[src/rtl/uart_pkg.sv]
// Shared UART definitions: receiver/transmitter state encoding and default bit timing.
// Latency: n/a (package only).
// Backpressure: n/a (package only).
package uart_pkg;

  // 50 MHz system clock / 115200 baud
  localparam int CLKS_PER_BIT_DEFAULT = 434;

  typedef enum logic [2:0] {
    ST_IDLE      = 3'd0,
    ST_START     = 3'd1,
    ST_DATA      = 3'd2,
    ST_STOP      = 3'd3,
    ST_WAIT_HIGH = 3'd4
  } rx_state_e;

  // Bits needed to hold the values 0..n-1 (never less than 1).
  function automatic int cnt_width(input int n);
    return (n <= 2) ? 1 : $clog2(n);
  endfunction

endpackage

[src/rtl/uart_rx_fifo_if.sv]
// Bundle between the UART receive FIFO and the memory stage that drains it.
// Latency: n/a (wires only).
// Backpressure: none; the FIFO drops bytes when full and flags overflow.
// Signals: rx (serial line in), rdreq (pop), empty, q (popped byte),
//          usedw (byte count), overflow (sticky drop flag), frame_err (pulse).
interface uart_rx_fifo_if #(
  parameter int DEPTH_LOG2 = 4
) ();
  logic                  rx;
  logic                  rdreq;
  logic                  empty;
  logic [7:0]            q;
  logic [DEPTH_LOG2:0]   usedw;
  logic                  overflow;
  logic                  frame_err;

  // FIFO side
  modport slave (
    input  rx, rdreq,
    output empty, q, usedw, overflow, frame_err
  );

  // Memory stage / line driver side
  modport master (
    output rx, rdreq,
    input  empty, q, usedw, overflow, frame_err
  );
endinterface

[src/rtl/uart_rx_core.sv]
// UART 8N1 receiver: 2-flop synchronizer plus bit-timing FSM, emits one byte per good frame.
// Latency: byte_vld pulses one cycle after the stop bit is sampled.
// Backpressure: none; the consumer must accept byte_vld on the cycle it is high.
// Ports: clk, rst (sync, active-high), rx (async line), byte_dat/byte_vld (received byte),
//        frame_err (one-cycle pulse when the stop bit is sampled low).
module uart_rx_core
  import uart_pkg::*;
#(
  parameter int CLKS_PER_BIT = CLKS_PER_BIT_DEFAULT
) (
  input  logic       clk,
  input  logic       rst,
  input  logic       rx,
  output logic [7:0] byte_dat,
  output logic       byte_vld,
  output logic       frame_err
);

  localparam int                BAUD_W    = cnt_width(CLKS_PER_BIT);
  localparam logic [BAUD_W-1:0] BIT_LAST  = BAUD_W'(CLKS_PER_BIT - 1);
  localparam logic [BAUD_W-1:0] HALF_LAST = BAUD_W'(CLKS_PER_BIT / 2 - 1);

  rx_state_e         state_q, state_d;
  logic [BAUD_W-1:0] baud_q, baud_d;
  logic [2:0]        bit_cnt_q, bit_cnt_d;
  logic [7:0]        shift_q, shift_d;
  logic              vld_q, vld_d;
  logic              ferr_q, ferr_d;
  logic              rx_s1_q, rx_s1_d;
  logic              rx_s2_q, rx_s2_d;
  logic              rx_sync;

  assign rx_sync = rx_s2_q;

  always_comb begin
    state_d   = state_q;
    baud_d    = baud_q;
    bit_cnt_d = bit_cnt_q;
    shift_d   = shift_q;
    vld_d     = 1'b0;
    ferr_d    = 1'b0;
    rx_s1_d   = rx;
    rx_s2_d   = rx_s1_q;

    case (state_q)
      ST_IDLE: begin
        baud_d    = '0;
        bit_cnt_d = '0;
        if (!rx_sync) state_d = ST_START;
      end
      // Re-check the start bit near its middle; a high line means it was a glitch.
      ST_START: begin
        if (baud_q == HALF_LAST) begin
          baud_d  = '0;
          state_d = rx_sync ? ST_IDLE : ST_DATA;
        end else begin
          baud_d = baud_q + 1'b1;
        end
      end
      ST_DATA: begin
        if (baud_q == BIT_LAST) begin
          baud_d    = '0;
          shift_d   = {rx_sync, shift_q[7:1]};  // LSB arrives first
          bit_cnt_d = bit_cnt_q + 3'd1;
          if (bit_cnt_q == 3'd7) state_d = ST_STOP;
        end else begin
          baud_d = baud_q + 1'b1;
        end
      end
      ST_STOP: begin
        if (baud_q == BIT_LAST) begin
          baud_d = '0;
          if (rx_sync) begin
            vld_d   = 1'b1;
            state_d = ST_IDLE;
          end else begin
            ferr_d  = 1'b1;
            state_d = ST_WAIT_HIGH;
          end
        end else begin
          baud_d = baud_q + 1'b1;
        end
      end
      // A low stop bit may be a break; do not hunt for a start edge until the line idles.
      ST_WAIT_HIGH: begin
        if (rx_sync) state_d = ST_IDLE;
      end
      default: state_d = ST_IDLE;
    endcase
  end

  always_ff @(posedge clk) begin
    if (rst) begin
      state_q   <= ST_IDLE;
      baud_q    <= '0;
      bit_cnt_q <= '0;
      shift_q   <= '0;
      vld_q     <= 1'b0;
      ferr_q    <= 1'b0;
      rx_s1_q   <= 1'b1;
      rx_s2_q   <= 1'b1;
    end else begin
      state_q   <= state_d;
      baud_q    <= baud_d;
      bit_cnt_q <= bit_cnt_d;
      shift_q   <= shift_d;
      vld_q     <= vld_d;
      ferr_q    <= ferr_d;
      rx_s1_q   <= rx_s1_d;
      rx_s2_q   <= rx_s2_d;
    end
  end

  // shift_q is stable while vld_q is high because the FSM sits in IDLE.
  assign byte_dat  = shift_q;
  assign byte_vld  = vld_q;
  assign frame_err = ferr_q;

endmodule

[src/rtl/uart_rx_fifo.sv]
// UART receiver feeding a 2**DEPTH_LOG2-byte FIFO popped by the memory stage.
// Latency: q valid one cycle after a pop; empty/usedw update one cycle after push/pop.
// Backpressure: none toward the line; a byte arriving while full is dropped and overflow sticks.
// Ports: clk, rst (sync, active-high), bus (slave modport: rx, rdreq in; empty, q, usedw,
//        overflow, frame_err out).
module uart_rx_fifo
  import uart_pkg::*;
#(
  parameter int CLKS_PER_BIT = CLKS_PER_BIT_DEFAULT,
  parameter int DEPTH_LOG2   = 4
) (
  input  logic            clk,
  input  logic            rst,
  uart_rx_fifo_if.slave   bus
);

  localparam int                  DEPTH    = 1 << DEPTH_LOG2;
  localparam logic [DEPTH_LOG2:0] FULL_CNT = (DEPTH_LOG2 + 1)'(DEPTH);

  logic [7:0] rx_byte_dat;
  logic       rx_byte_vld;

  uart_rx_core #(
    .CLKS_PER_BIT (CLKS_PER_BIT)
  ) u_core (
    .clk       (clk),
    .rst       (rst),
    .rx        (bus.rx),
    .byte_dat  (rx_byte_dat),
    .byte_vld  (rx_byte_vld),
    .frame_err (bus.frame_err)
  );

  logic [7:0]            mem_q [DEPTH];
  logic [DEPTH_LOG2-1:0] wr_ptr_q, wr_ptr_d;
  logic [DEPTH_LOG2-1:0] rd_ptr_q, rd_ptr_d;
  logic [DEPTH_LOG2:0]   count_q, count_d;
  logic [7:0]            q_q, q_d;
  logic                  overflow_q, overflow_d;
  logic                  empty, full, pop, push;

  assign empty = (count_q == '0);
  assign full  = (count_q == FULL_CNT);
  assign pop   = bus.rdreq && !empty;
  // When full, a same-cycle pop frees the slot the push lands in (wr_ptr == rd_ptr).
  assign push  = rx_byte_vld && (!full || pop);

  always_comb begin
    wr_ptr_d   = wr_ptr_q;
    rd_ptr_d   = rd_ptr_q;
    count_d    = count_q;
    q_d        = q_q;
    overflow_d = overflow_q;

    if (push) wr_ptr_d = wr_ptr_q + 1'b1;
    if (pop) begin
      rd_ptr_d = rd_ptr_q + 1'b1;
      q_d      = mem_q[rd_ptr_q];
    end
    case ({push, pop})
      2'b10:   count_d = count_q + 1'b1;
      2'b01:   count_d = count_q - 1'b1;
      default: count_d = count_q;
    endcase
    if (rx_byte_vld && !push) overflow_d = 1'b1;
  end

  always_ff @(posedge clk) begin
    if (rst) begin
      wr_ptr_q   <= '0;
      rd_ptr_q   <= '0;
      count_q    <= '0;
      q_q        <= 8'h00;
      overflow_q <= 1'b0;
    end else begin
      wr_ptr_q   <= wr_ptr_d;
      rd_ptr_q   <= rd_ptr_d;
      count_q    <= count_d;
      q_q        <= q_d;
      overflow_q <= overflow_d;
    end
  end

  // Storage is left unreset so it maps onto plain RAM; reads see the pre-write value.
  always_ff @(posedge clk) begin
    if (push) mem_q[wr_ptr_q] <= rx_byte_dat;
  end

  assign bus.empty    = empty;
  assign bus.usedw    = count_q;
  assign bus.q        = q_q;
  assign bus.overflow = overflow_q;

endmodule

[src/flat_wrapper.sv]
// flat-port wrapper written by rule: the top's interface ports become plain ports
module uart_rx_fifo_flat import uart_pkg::*;
#(
  parameter int CLKS_PER_BIT = CLKS_PER_BIT_DEFAULT,
  parameter int DEPTH_LOG2   = 4
)
  (clk, rst, bus_rx, bus_rdreq, bus_empty, bus_q, bus_usedw, bus_overflow, bus_frame_err);
  uart_rx_fifo_if #(.DEPTH_LOG2(DEPTH_LOG2)) bus_i ();
  input  logic clk;
  input  logic rst;
  input wire logic [$bits(bus_i.rx)-1:0] bus_rx;
  input wire logic [$bits(bus_i.rdreq)-1:0] bus_rdreq;
  output wire logic [$bits(bus_i.empty)-1:0] bus_empty;
  output wire logic [$bits(bus_i.q)-1:0] bus_q;
  output wire logic [$bits(bus_i.usedw)-1:0] bus_usedw;
  output wire logic [$bits(bus_i.overflow)-1:0] bus_overflow;
  output wire logic [$bits(bus_i.frame_err)-1:0] bus_frame_err;
  assign bus_i.rx = bus_rx;
  assign bus_i.rdreq = bus_rdreq;
  assign bus_empty = bus_i.empty;
  assign bus_q = bus_i.q;
  assign bus_usedw = bus_i.usedw;
  assign bus_overflow = bus_i.overflow;
  assign bus_frame_err = bus_i.frame_err;
  uart_rx_fifo #(.CLKS_PER_BIT(CLKS_PER_BIT), .DEPTH_LOG2(DEPTH_LOG2)) u_core (.clk(clk), .rst(rst), .bus(bus_i));
endmodule
[config.mk]
export PLATFORM = asap7
export DESIGN_NAME = uart_rx_fifo_flat
export DESIGN_NICKNAME = d
export VERILOG_FILES = /design/src/rtl/uart_pkg.sv /design/src/rtl/uart_rx_fifo_if.sv /design/src/rtl/uart_rx_core.sv /design/src/rtl/uart_rx_fifo.sv /design/src/flat_wrapper.sv
export SDC_FILE = /design/constraint.sdc
export NUM_CORES = 1
export LEC_CHECK = 0
export BUFFER_PORTS_ARGS = -buffer_cell BUFx2_ASAP7_75t_R
export CORE_MARGIN = 1.2
export CORE_UTILIZATION = 40
export CORNER = BC
export DETAILED_ROUTE_END_ITERATION = 10
export PLACE_DENSITY_LB_ADDON = 0.3
export RECOVER_POWER = 25
export SLEW_MARGIN = 20
export SYNTH_ARGS = -nofsm -noshare
export SYNTH_HDL_FRONTEND = slang
export SYNTH_SLANG_ARGS = --single-unit
[constraint.sdc]
# times in ps, capacitances in fF
create_clock -name clk -period 390 [get_ports clk]
set_clock_uncertainty 5 [all_clocks]
set_input_delay 78 -clock clk [delete_from_list [all_inputs] [get_ports clk]]
set_output_delay 78 -clock clk [all_outputs]
set_load 0.5 [all_outputs]
==> run_results.csv, run 1 <==
group,metric,value,unit
sta,rsz0062_at_grt,"no",
cts,cts_htree_levels,4,
global_route,grt_max_degree,48,
sta,max_slew_margin,51.0,%
cts,cts_sinks,177,
drt,wl_m2,1.15,mm
sta,final.min_clock_period,274,ps
sta,fmax,3.65,GHz
cts,post_cts_resized,0,
sta,min_period_over_period,70.3,%
synth,syn_area,129,um2
setup_path,cp-start-kind,"register",
drt,finalWirelength,2.41,mm
synth,ys.flop_type,"DFFHQNx1",
layout,drive_above_1_share,30.9,%
setup_path,path_cells,"AND5x1, NOR3x1, FAx1, INVx1, FAx1, AOI211x1, AO22x1, XNOR2x2, AND2x2",
place,place_congestion,0.531,
setup_path,crit_top_cell,"FAx1",
sta,fin_tns_setup,0,ps
global_route,overflow,0,
synth,synth_top_area_share,40.1,%
floorplan,ios,20,
global_route,grt_pass1_vias,7139,
cts,cts_setup_buffers,0,
setup_path,path_depth,9,
power_and_ir_drop,power_density,13700,nW/um2
setup_path,endpoint,"u_core.bus.usedw[3]$_SDFFE_PP0P_",
drt,num_vias,8106,
setup_path,worst-path-max-fanout,5,
floorplan,initial_utilization,41.1,%
setup_path,r2r_slack,116,ps
setup_path,critPathBufInv,1,
power_and_ir_drop,p_leak,95.7,nW
worst_hold_path,hold_depth,2,
synth,ys_ff_latch,177,
drt,first_iter_violations,204,
synth,synth-seq-area-share,40.1,%
sta,finalSetupViolations,0,
layout,fillers,1483,
synth,synthDistinctLibCells,38,
sta,finalMaxSlewViolations,0,
layout,regArea,51.6,um2
drt,dr.pass1.iters,4,
synth,synth_area_leaders,"DFFHQNx1 (40%), NAND2x1 (11%), OA211x2 (7.1%)",
layout,fin_cells,1111,
setup_path,path_class,"register to register",
sta,hold_viol,0,
global_route,grt.total_usage,7.25,%
setup_path,max_stage_delay,54,ps
power_and_ir_drop,irDropWorstVdd,0.00454,V
floorplan,die_h,20.3,um
worst_hold_path,min_path_type,"input port to register",
layout,multi_input_area,64.2,um2
cts,cts_buffers,17,
setup_path,cpLargestDelayFamily,"simple AND/OR/NAND/NOR gates",
global_route,grt_pass1_wl,3.80,mm
status,status,"complete, no violations",
place,place_inst,1079,
place,post-dp-hpwl,1.59,mm
setup_path,reg2reg_depth,9,
synth,yosys_warnings,1,
cts,cts_hold_buf,0,
sta,hold_slack,21.2,ps
drt,vias_per_cell,7.30,
layout,num_antenna_cells,0,
sta,worst_pin_slew,157,ps
setup_path,crit_start,"u_core.bus.usedw[4]$_SDFFE_PP0P_",
synth,syn_area_per_cell,0.128,um2
flow_run,drv_cap,0,
synth,synth-async-reset-ratio,0,%
setup_path,end_kind,"register",
synth,syn_nets,1009,
cts,clk_latency,65,ps
floorplan,core,314,um2
setup_path,arrival,327,ps
drt,antenna_left,0,
setup_path,r2r-end,"u_core.bus.usedw[3]$_SDFFE_PP0P_",
drt,avgRoutedWirePerCell,2.17,um
setup_path,crit_required,442,ps
layout,finish.net_count,974,
cts,root_buffer,"BUFx4",
cts,cts_tree,"done",
setup_path,reg2reg_from,"u_core.bus.usedw[4]$_SDFFE_PP0P_",
floorplan,rows,65,
cts,cts_max_path_buffers,2,
layout,areaGrowthSynthToFinish,4.02,%
setup_path,crit_path_top_delay_cell,"DFFHQNx1",
floorplan,dieArea,414,um2
synth,synthCells,1003,
floorplan,die-width,20.3,um
drt,routed-wl-m3,1.10,mm
drt,drc,0,
synth,synth_top_cell_by_area,"DFFHQNx1",
cts,clkSlewWorstSetupHoldPaths,15,ps
place,io_buffers,19,
drt,routed-wl-m4,138,um
[area by class of cell]
class | instances | share of cell area, %
Clock buffer | 25 | 4.34
Clock inverter | 7 | 1.18
Inverter | 114 | 3.74
Multi-Input combinational cell | 634 | 47.9
Sequential cell | 177 | 38.5
Tap cell | 130 | 2.83
Timing Repair Buffer | 24 | 1.44
[layer usage]
layer  up-vias  GRT usage (%)  share of wire (%)
M1        3281              -                  -
M2        4544           19.0                 48
M3         255           13.4                 46
M4          26           1.72                5.7
M5           0           1.23               0.91
M6           0              0                  0
M7           -              0                  0
[cell families after synthesis]
family	synth area share [%]
AOI/OAI and AO/OA	22.7
xor gates and xnor gates	0.996
adders and majority gates	0.317
buffers and inverters	9.72
DFF	40.1
and+or+nand+nor	26.2
[layout by cell type, fill, tap and decap left out, types with 7 or more instances in the layout]
cell type	count
NOR2x1	12
AOI21x1	68
XNOR2x2	7
AND3x1	54
OA31x2	8
OA211x2	78
BUFx2	20
INVx1	113
AO21x1	10
OR2x2	7
AND2x2	64
AND4x1	14
OR3x1	41
BUFx10	16
NAND2x1	156
DFFHQNx1	176
OA21x2	77
[synth_stat cells (3+ instances only)]
library cell	number
AOI211x1	3
OR4x1	5
AND2x2	64
BUFx3	13
NOR2x1	12
OR2x2	7
XNOR2x2	7
BUFx2	45
AO21x1	9
AND3x1	54
AOI21x1	68
BUFx12f	3
OA21x2	77
AND4x1	12
BUFx4f	6
OR5x1	6
AND5x1	4
NAND2x1	155
DFFHQNx1	177
INVx1	113
OA31x2	8
AND4x2	4
BUFx6f	11
OA211x2	78
OAI21x1	5
OR3x1	41
[flip-flops by register name, summed over array words and instances (netlist names)]
signal,flops
u_core.bus.overflow,1
u_core.bus.q,8
u_core.bus.usedw,5
u_core.mem_q,128
u_core.rd_ptr_q,4
u_core.u_core.baud_q,9
u_core.u_core.bit_cnt_q,3
u_core.u_core.byte_dat,8
u_core.u_core.byte_vld,1
u_core.u_core.frame_err,1
u_core.u_core.rx_s1_q,1
u_core.u_core.rx_s2_q,1
u_core.u_core.state_q,3
u_core.wr_ptr_q,4
[power breakdown]
part	switching [mW]	internal [mW]
registers	0.0465	0.732
logic	0.170	0.165
clock network	0.289	0.439
total	0.505	1.34
[metrics by stage]
step           worst slack [ps]  total power [mW]  instance area (um2)  util [%]
2_1_floorplan               129              1.09                  129         -
3_3_place_gp                105              1.14                  127      40.5
3_5_place_dp                103              1.14                  127      40.5
4_1_cts                     126              1.85                  134      42.9
5_1_grt                     104              1.89                  134      42.7
6_report                    116              1.84                  134      42.7
[worst min-delay path by stage]
stage	startpoint	slack, ps	endpoint
floorplan	u_core.u_core.rx_s1_q$_SDFF_PP1_	25	u_core.u_core.rx_s2_q$_SDFF_PP1_
global placement	u_core.u_core.rx_s1_q$_SDFF_PP1_	26	u_core.u_core.rx_s2_q$_SDFF_PP1_
detailed placement	u_core.u_core.rx_s1_q$_SDFF_PP1_	26	u_core.u_core.rx_s2_q$_SDFF_PP1_
CTS	bus_rx	19	u_core.u_core.rx_s1_q$_SDFF_PP1_
global route	bus_rx	17	u_core.u_core.rx_s1_q$_SDFF_PP1_
finish	bus_rx	21	u_core.u_core.rx_s1_q$_SDFF_PP1_
No activity file was read; power rests on OpenSTA's default activity.
==> inputs of run 2 (changes only) <==
--- a/config.mk
+++ b/config.mk
@@ -5,6 +5,7 @@
 export SDC_FILE = /design/constraint.sdc
 export NUM_CORES = 1
 export LEC_CHECK = 0
+export ABC_AREA = 1
 export BUFFER_PORTS_ARGS = -buffer_cell BUFx2_ASAP7_75t_R
 export CORE_MARGIN = 1.2
 export CORE_UTILIZATION = 40
==> constraint.sdc (replaced) <==
# times in ps, capacitances in fF
create_clock -name clk -period 290 [get_ports clk]
set_clock_uncertainty 5 [all_clocks]
set_input_delay 58 -clock clk [delete_from_list [all_inputs] [get_ports clk]]
set_output_delay 58 -clock clk [all_outputs]
set_load 0.5 [all_outputs]
==> run_results.csv, run 2 <==
group,metric,value,unit
drt,dr.pass1.iters,3,
worst_hold_path,hold_path.startpoint,"bus_rx",
layout,top_register,"u_core.mem_q",
cts,cts_sinks,177,
worst_hold_path,hold_end,"u_core.u_core.rx_s1_q$_SDFF_PP1_",
power_and_ir_drop,p_leak,94.2,nW
synth,ys.flop_type,"DFFHQNx1",
place,place_congestion,0.542,
place,post-dp-hpwl,1.76,mm
cts,cts_buffers,17,
cts,cts_htree_levels,4,
sta,worst_pin_slew,139,ps
synth,yosys_warnings,1,
drt,drc,0,
status,status,"complete, no violations",
floorplan,dieArea,437,um2
sta,final.min_clock_period,267,ps
cts,cts_hold_buf,1,
cts,root_buffer,"BUFx4",
cts,cts_max_path_buffers,2,
worst_hold_path,min_path_type,"input port to register",
setup_path,crit_path_top_delay_cell,"DFFHQNx1",
synth,synth-async-reset-ratio,0,%
global_route,overflow,0,
synth,synthCells,1118,
drt,num_vias,8875,
global_route,grt_pass1_wl,4.18,mm
power_and_ir_drop,p_int,1.76,mW
global_route,grt_pass1_vias,8115,
global_route,grt_max_degree,46,
setup_path,reg2reg_from,"u_core.bus.usedw[3]$_SDFFE_PP0P_",
sta,min_period_over_period,92.2,%
layout,drive_above_1_share,16.0,%
worst_hold_path,hold_depth,3,
layout,post-route-util,43.1,%
layout,finish.net_count,1115,
layout,num_antenna_cells,0,
drt,avgRoutedWirePerCell,2.12,um
setup_path,cp-start-kind,"register",
power_and_ir_drop,p_switching,0.909,mW
synth,syn_nets,1124,
power_and_ir_drop,finalPower,2.67,mW
floorplan,die-width,20.9,um
cts,cts_setup_buffers,0,
drt,vias_per_cell,7.07,
cts,cts_tree,"done",
global_route,grt.total_usage,7.55,%
sta,fin_tns_setup,0,ps
sta,finalSetupViolations,0,
setup_path,crit_required,335,ps
flow_run,drv_cap,0,
setup_path,cpLargestDelayFamily,"simple AND/OR/NAND/NOR gates",
layout,top_regs,"u_core.mem_q (128), u_core.u_core.baud_q (9)",
power_and_ir_drop,p_seq_share,37.9,%
setup_path,reg2reg_depth,11,
sta,timing.final.ws_setup,22.8,ps
synth,ys_ff_latch,177,
synth,synthTopCellsByCount,"AO21x1 (187), NOR2x1 (183), DFFHQNx1 (177), INVx1 (126), AOI21x1 (107)",
floorplan,die_h,20.9,um
synth,synth_area_leaders,"DFFHQNx1 (38%), AO21x1 (12%), NOR2x1 (12%)",
power_and_ir_drop,power_density,18600,nW/um2
setup_path,r2r-end,"u_core.bus.usedw[3]$_SDFFE_PP0P_",
cts,post_cts_resized,0,
synth,syn_area,137,um2
synth,yosys.cell_count.top_type,"AO21x1",
drt,first_iter_violations,207,
cts,clk_latency,64,ps
sta,fmax,3.74,GHz
layout,layout_commonest_cell,"AO21x1",
power_and_ir_drop,pwr-share-comb,30.8,%
drt,antenna_left,0,
layout,areaGrowthSynthToFinish,4.89,%
cts,clkSlewWorstSetupHoldPaths,15,ps
setup_path,end_kind,"register",
place,preCtsSetupSlack,19.9,ps
setup_path,arrival,313,ps
power_and_ir_drop,irDropWorstVdd,0.00764,V
synth,synth_top_area_share,37.7,%
power_and_ir_drop,p_sw_share,34.1,%
synth,syn_area_per_cell,0.122,um2
setup_path,path_cells,"AND4x1, AOI21x1, NAND2x1, INVx1, FAx1, INVx1, FAx1, XOR2x2, AND3x1, NOR2x1, AOI21x1",
floorplan,ios,20,
layout,fillers,1703,
setup_path,critPathBufInv,2,
setup_path,worst-path-max-fanout,5,
setup_path,path_class,"register to register",
sta,max_slew_margin,56.7,%
layout,largest_register_ffs,128,
drt,finalWirelength,2.66,mm
synth,synth_top_cell_by_area,"DFFHQNx1",
synth,synthDistinctLibCells,28,
place,io_buffers,19,
power_and_ir_drop,p_clk_share,31.3,%
floorplan,core,333,um2
sta,rsz0062_at_grt,"no",
setup_path,max_stage_delay,48,ps
synth,synth-seq-area-share,37.7,%
floorplan,initial_utilization,41.1,%
sta,finalMaxSlewViolations,0,
layout,layout_common_cells,"AO21x1 (187), NOR2x1 (183), DFFHQNx1 (176), INVx1 (126), AOI21x1 (107)",
setup_path,r2r_slack,23,ps
floorplan,rows,67,
sta,hold_viol,0,
[run 2: layer usage]
| layer | up-vias | track usage, % | wire length (um) |
|---|---|---|---|
| M4 | 10 | 1.71 | 185 |
| M1 | 3607 | - | - |
| M5 | 0 | 0.946 | 16 |
| M6 | 0 | 0 | 0 |
| M2 | 4941 | 18.7 | 1150 |
| M7 | - | 0 | 0 |
| M3 | 317 | 15.2 | 1310 |
[run 2: worst max path at each step]
stage / slack (ps) / end / cells after the start / start
2_1_floorplan: 16 / u_core.bus.usedw[3]$_SDFFE_PP0P_ / 11 / u_core.bus.usedw[3]$_SDFFE_PP0P_
3_3_place_gp: 22 / u_core.bus.usedw[3]$_SDFFE_PP0P_ / 12 / bus_rdreq
3_5_place_dp: 20 / u_core.bus.usedw[3]$_SDFFE_PP0P_ / 12 / bus_rdreq
4_1_cts: 24 / u_core.bus.usedw[3]$_SDFFE_PP0P_ / 11 / u_core.bus.usedw[3]$_SDFFE_PP0P_
5_1_grt: 13 / u_core.bus.usedw[3]$_SDFFE_PP0P_ / 11 / u_core.bus.usedw[3]$_SDFFE_PP0P_
6_report: 23 / u_core.bus.usedw[3]$_SDFFE_PP0P_ / 11 / u_core.bus.usedw[3]$_SDFFE_PP0P_
[run 2: worst reg2reg max path, stage by stage (launching register included)]
cell and delay, ps:
DFFHQNx1 48, AND4x1 33, AOI21x1 12, NAND2x1 12, INVx1 17, FAx1 24
INVx1 16, FAx1 21, XOR2x2 32, AND3x1 19, NOR2x1 9, AOI21x1 8
[run 2: stage by stage]
stage | hold WS (ps) | std cells | area (um2)
final | 13.2 | 1256 | 144
after global placement | 26.3 | 1223 | 138
after detailed placement | 26.1 | 1223 | 138
after CTS | 10.9 | 1256 | 144
after global routing | 9.46 | 1256 | 144
after floorplan | 25.4 | 1118 | 137
[run 2: cell type report]
type	count	area (um2)	area share [%]
inverters	126	5.51	3.84
clock buffers	21	4.27	2.97
clock inverters	11	1.33	0.924
multi-input cells	736	72.5	50.5
repair buffers	51	4.43	3.09
flip-flops and latches	177	51.6	36.0
well taps	134	3.91	2.72
[run 2: kinds of logic after synthesis]
logic type               synth area share, %
XOR/XNOR                               0.469
AND/OR/NAND/NOR                         22.2
AO/OA/AOI/OAI                           30.3
adder cells (fa/ha/maj)                0.298
flip-flops                              37.7
buffers and inverters                   9.06
[run 2: power by group through the flow]
| stage | registers [mW] | clock network (mW) | logic (mW) |
|---|---|---|---|
| 2_1_floorplan | 1.04 | 0 | 0.732 |
| 3_3_place_gp | 1.04 | 0 | 0.824 |
| 3_5_place_dp | 1.04 | 0 | 0.827 |
| 4_1_cts | 1.01 | 0.844 | 0.829 |
| 5_1_grt | 1.01 | 0.872 | 0.865 |
| 6_report | 1.01 | 0.837 | 0.822 |
==> inputs of run 3 (changes only) <==
--- a/config.mk
+++ b/config.mk
@@ -11,9 +11,10 @@
 export CORE_UTILIZATION = 40
 export CORNER = BC
 export DETAILED_ROUTE_END_ITERATION = 10
-export PLACE_DENSITY_LB_ADDON = 0.3
 export RECOVER_POWER = 25
 export SLEW_MARGIN = 20
 export SYNTH_ARGS = -nofsm -noshare
 export SYNTH_HDL_FRONTEND = slang
+export SYNTH_HIERARCHICAL = 1
+export SYNTH_MINIMUM_KEEP_SIZE = 0
 export SYNTH_SLANG_ARGS = --single-unit
==> run_results.csv, run 3 <==
group,metric,value,unit
layout,layout_common_cells,"NOR2x1 (250), DFFHQNx1 (176), AOI21x1 (173), INVx1 (154), NAND2x1 (100)",
synth,syn_area,145,um2
floorplan,initial_utilization,41.1,%
synth,synthTopCellsByCount,"NOR2x1 (249), DFFHQNx1 (177), AOI21x1 (173), INVx1 (153), NAND2x1 (96)",
setup_path,worst-path-max-fanout,3,
cts,clk_latency,64,ps
floorplan,die_h,21.4,um
global_route,grt.total_usage,7.57,%
cts,cts_htree_levels,4,
cts,cts_buffers,17,
layout,layout_commonest_cell,"NOR2x1",
cts,cts_max_path_buffers,2,
synth,ys.flop_type,"DFFHQNx1",
setup_path,max_stage_delay,45,ps
flow_run,drv_cap,0,
drt,vias_per_cell,6.81,
floorplan,rows,69,
cts,root_buffer,"BUFx4",
synth,synthDistinctLibCells,32,
layout,top_regs,"u_core/mem_q (128), u_core/u_core/baud_q (9)",
status,status,"complete, no violations",
layout,finish.net_count,1171,
synth,syn_nets,1180,
sta,hold_viol,0,
power_and_ir_drop,irDropWorstVdd,0.00514,V
layout,num_antenna_cells,0,
sta,final.min_clock_period,260,ps
synth,synth_top_area_share,35.6,%
setup_path,crit_top_cell,"NOR2x1",
place,place_congestion,0.547,
synth,synth_area_leaders,"DFFHQNx1 (36%), NOR2x1 (15%), AOI21x1 (14%)",
global_route,grt_pass1_vias,8099,
layout,areaGrowthSynthToFinish,4.45,%
layout,fillers,1802,
drt,antenna_left,0,
synth,synth_top_cell_by_area,"DFFHQNx1",
drt,drc,0,
place,post-dp-hpwl,1.87,mm
setup_path,cp-start-kind,"register",
drt,finalWirelength,2.79,mm
setup_path,crit_path_top_delay_cell,"DFFHQNx1",
synth,yosys.cell_count.top_type,"NOR2x1",
synth,ys_ff_latch,177,
setup_path,crit_required,342,ps
sta,rsz0062_at_grt,"no",
drt,first_iter_violations,99,
sta,worst_pin_slew,169,ps
synth,yosys_warnings,34,
global_route,grt_max_degree,48,
synth,synth-seq-area-share,35.6,%
layout,top_register,"u_core/mem_q",
synth,synth-async-reset-ratio,0,%
power_and_ir_drop,finalPower,2.67,mW
floorplan,core,353,um2
cts,cts_sinks,177,
setup_path,arrival,312,ps
layout,largest_register_ffs,128,
sta,max_slew_margin,47.1,%
setup_path,end_kind,"register",
power_and_ir_drop,p_leak,99.2,nW
drt,num_vias,8958,
floorplan,ios,20,
sta,finalMaxSlewViolations,0,
drt,dr.pass1.iters,3,
layout,drive_above_1_share,17.4,%
synth,syn_area_per_cell,0.124,um2
floorplan,die-width,21.4,um
sta,fin_tns_setup,0,ps
global_route,grt_pass1_wl,4.35,mm
cts,cts_tree,"done",
synth,synthCells,1174,
power_and_ir_drop,power_density,17600,nW/um2
sta,fmax,3.84,GHz
global_route,overflow,0,
sta,finalSetupViolations,0,
floorplan,dieArea,460,um2
setup_path,path_cells,"NAND2x1, INVx1, NAND2x1, OAI21x1, NOR2x1, FAx1, INVx1, FAx1, XOR2x2, XOR2x2, NOR2x1, NOR2x1",
place,io_buffers,19,
worst_hold_path,min_path_type,"input port to register",
drt,avgRoutedWirePerCell,2.12,um
sta,min_period_over_period,89.8,%
cts,clkSlewWorstSetupHoldPaths,13,ps
setup_path,path_class,"register to register",
## run 3: cell count changes after synthesis, moves of 9 or more
| cell | change |
|---|---|
| AND3x1 | -24 |
| INVx1 | +27 |
| NAND2x1 | +52 |
| AOI21x1 | +66 |
| BUFx2 | -15 |
| BUFx3 | +9 |
| NOR2x1 | +66 |
| AO21x1 | -158 |
## run 3: worst paths after layout
kind	start	slack, ps	depth (start not counted)	end
min reg2reg	u_core/u_core/rx_s1_q$_SDFF_PP1_	28	1	u_core/u_core/rx_s2_q$_SDFF_PP1_
min	rst	10	2	u_core/u_core/rx_s1_q$_SDFF_PP1_
max reg2reg	u_core/bus.usedw[0]$_SDFFE_PP0P_	30	12	u_core/bus.usedw[3]$_SDFFE_PP0P_
max	u_core/bus.usedw[0]$_SDFFE_PP0P_	30	12	u_core/bus.usedw[3]$_SDFFE_PP0P_
## run 3: metrics by stage
| stage | hold slack, ps | std cells | util, % | setup slack (ps) | instance area [um2] |
|---|---|---|---|---|---|
| after floorplan | 25.4 | 1174 | - | 9.17 | 145 |
| after global routing | 5.00 | 1315 | 42.9 | 20.1 | 152 |
| after CTS | 6.47 | 1315 | 43.1 | 30.4 | 152 |
| after detailed placement | 27.6 | 1283 | 41.3 | 24.2 | 146 |
| after global placement | 27.8 | 1283 | 41.3 | 28.5 | 146 |
| final | 9.91 | 1315 | 42.9 | 29.7 | 152 |
## run 3: logic make-up (layout without fill, tap and decap cells)
logic type / after synthesis / in the layout / synth area share (%)
AO/OA/AOI/OAI: 331 / 331 / 25.5
flip-flops: 177 / 177 / 35.6
XOR/XNOR: 14 / 14 / 1.55
AND/OR/NAND/NOR: 415 / 415 / 27.2
adder cells (fa/ha/maj): 2 / 2 / 0.281
buffers and inverters: 235 / 238 / 9.85
## run 3: area by class of cell
| class | count | area (um2) | share of cell area, % |
|---|---|---|---|
| clock buffers | 27 | 5.80 | 3.83 |
| inverters | 158 | 6.97 | 4.60 |
| well taps | 138 | 4.02 | 2.65 |
| repair buffers | 49 | 4.01 | 2.64 |
| multi-input cells | 762 | 78.9 | 52.0 |
| flip-flops and latches | 177 | 51.6 | 34.1 |
| clock inverters | 4 | 0.292 | 0.192 |
## run 3: timing repair
| item | CTS | global route |
|---|---|---|
| resized for setup | 0 | 0 |
| hold endpoints to repair | 1 | 0 |
| setup buffers | 0 | 0 |
| hold buffers | 1 | 0 |
## run 3: power by group
group / switching [mW] / leakage [nW] / internal [mW] / total, mW
sequential: 0.0320 / 27.8 / 0.983 / 1.02
combinational: 0.437 / 65.6 / 0.284 / 0.721
clock: 0.362 / 5.76 / 0.568 / 0.930
## run 3: worst max-delay path, delay by kind of cell, from the launching register on
kind | cells | cell delay [ps]
AND/OR/NAND/NOR | 5 | 61
XOR/XNOR | 2 | 55
adder cells (fa/ha/maj) | 2 | 43
AO/OA/AOI/OAI | 1 | 13
flip-flops | 1 | 45
buffers and inverters | 2 | 29
## run 3: metal layers
metal / track usage [%] / wire, um / up-vias
M7: 0 / 0 / -
M6: 0 / 0 / 0
M5: 1.21 / 27 / 0
M4: 1.59 / 136 / 31
M3: 14.9 / 1350 / 267
M2: 18.9 / 1280 / 5019
M1: - / - / 3641
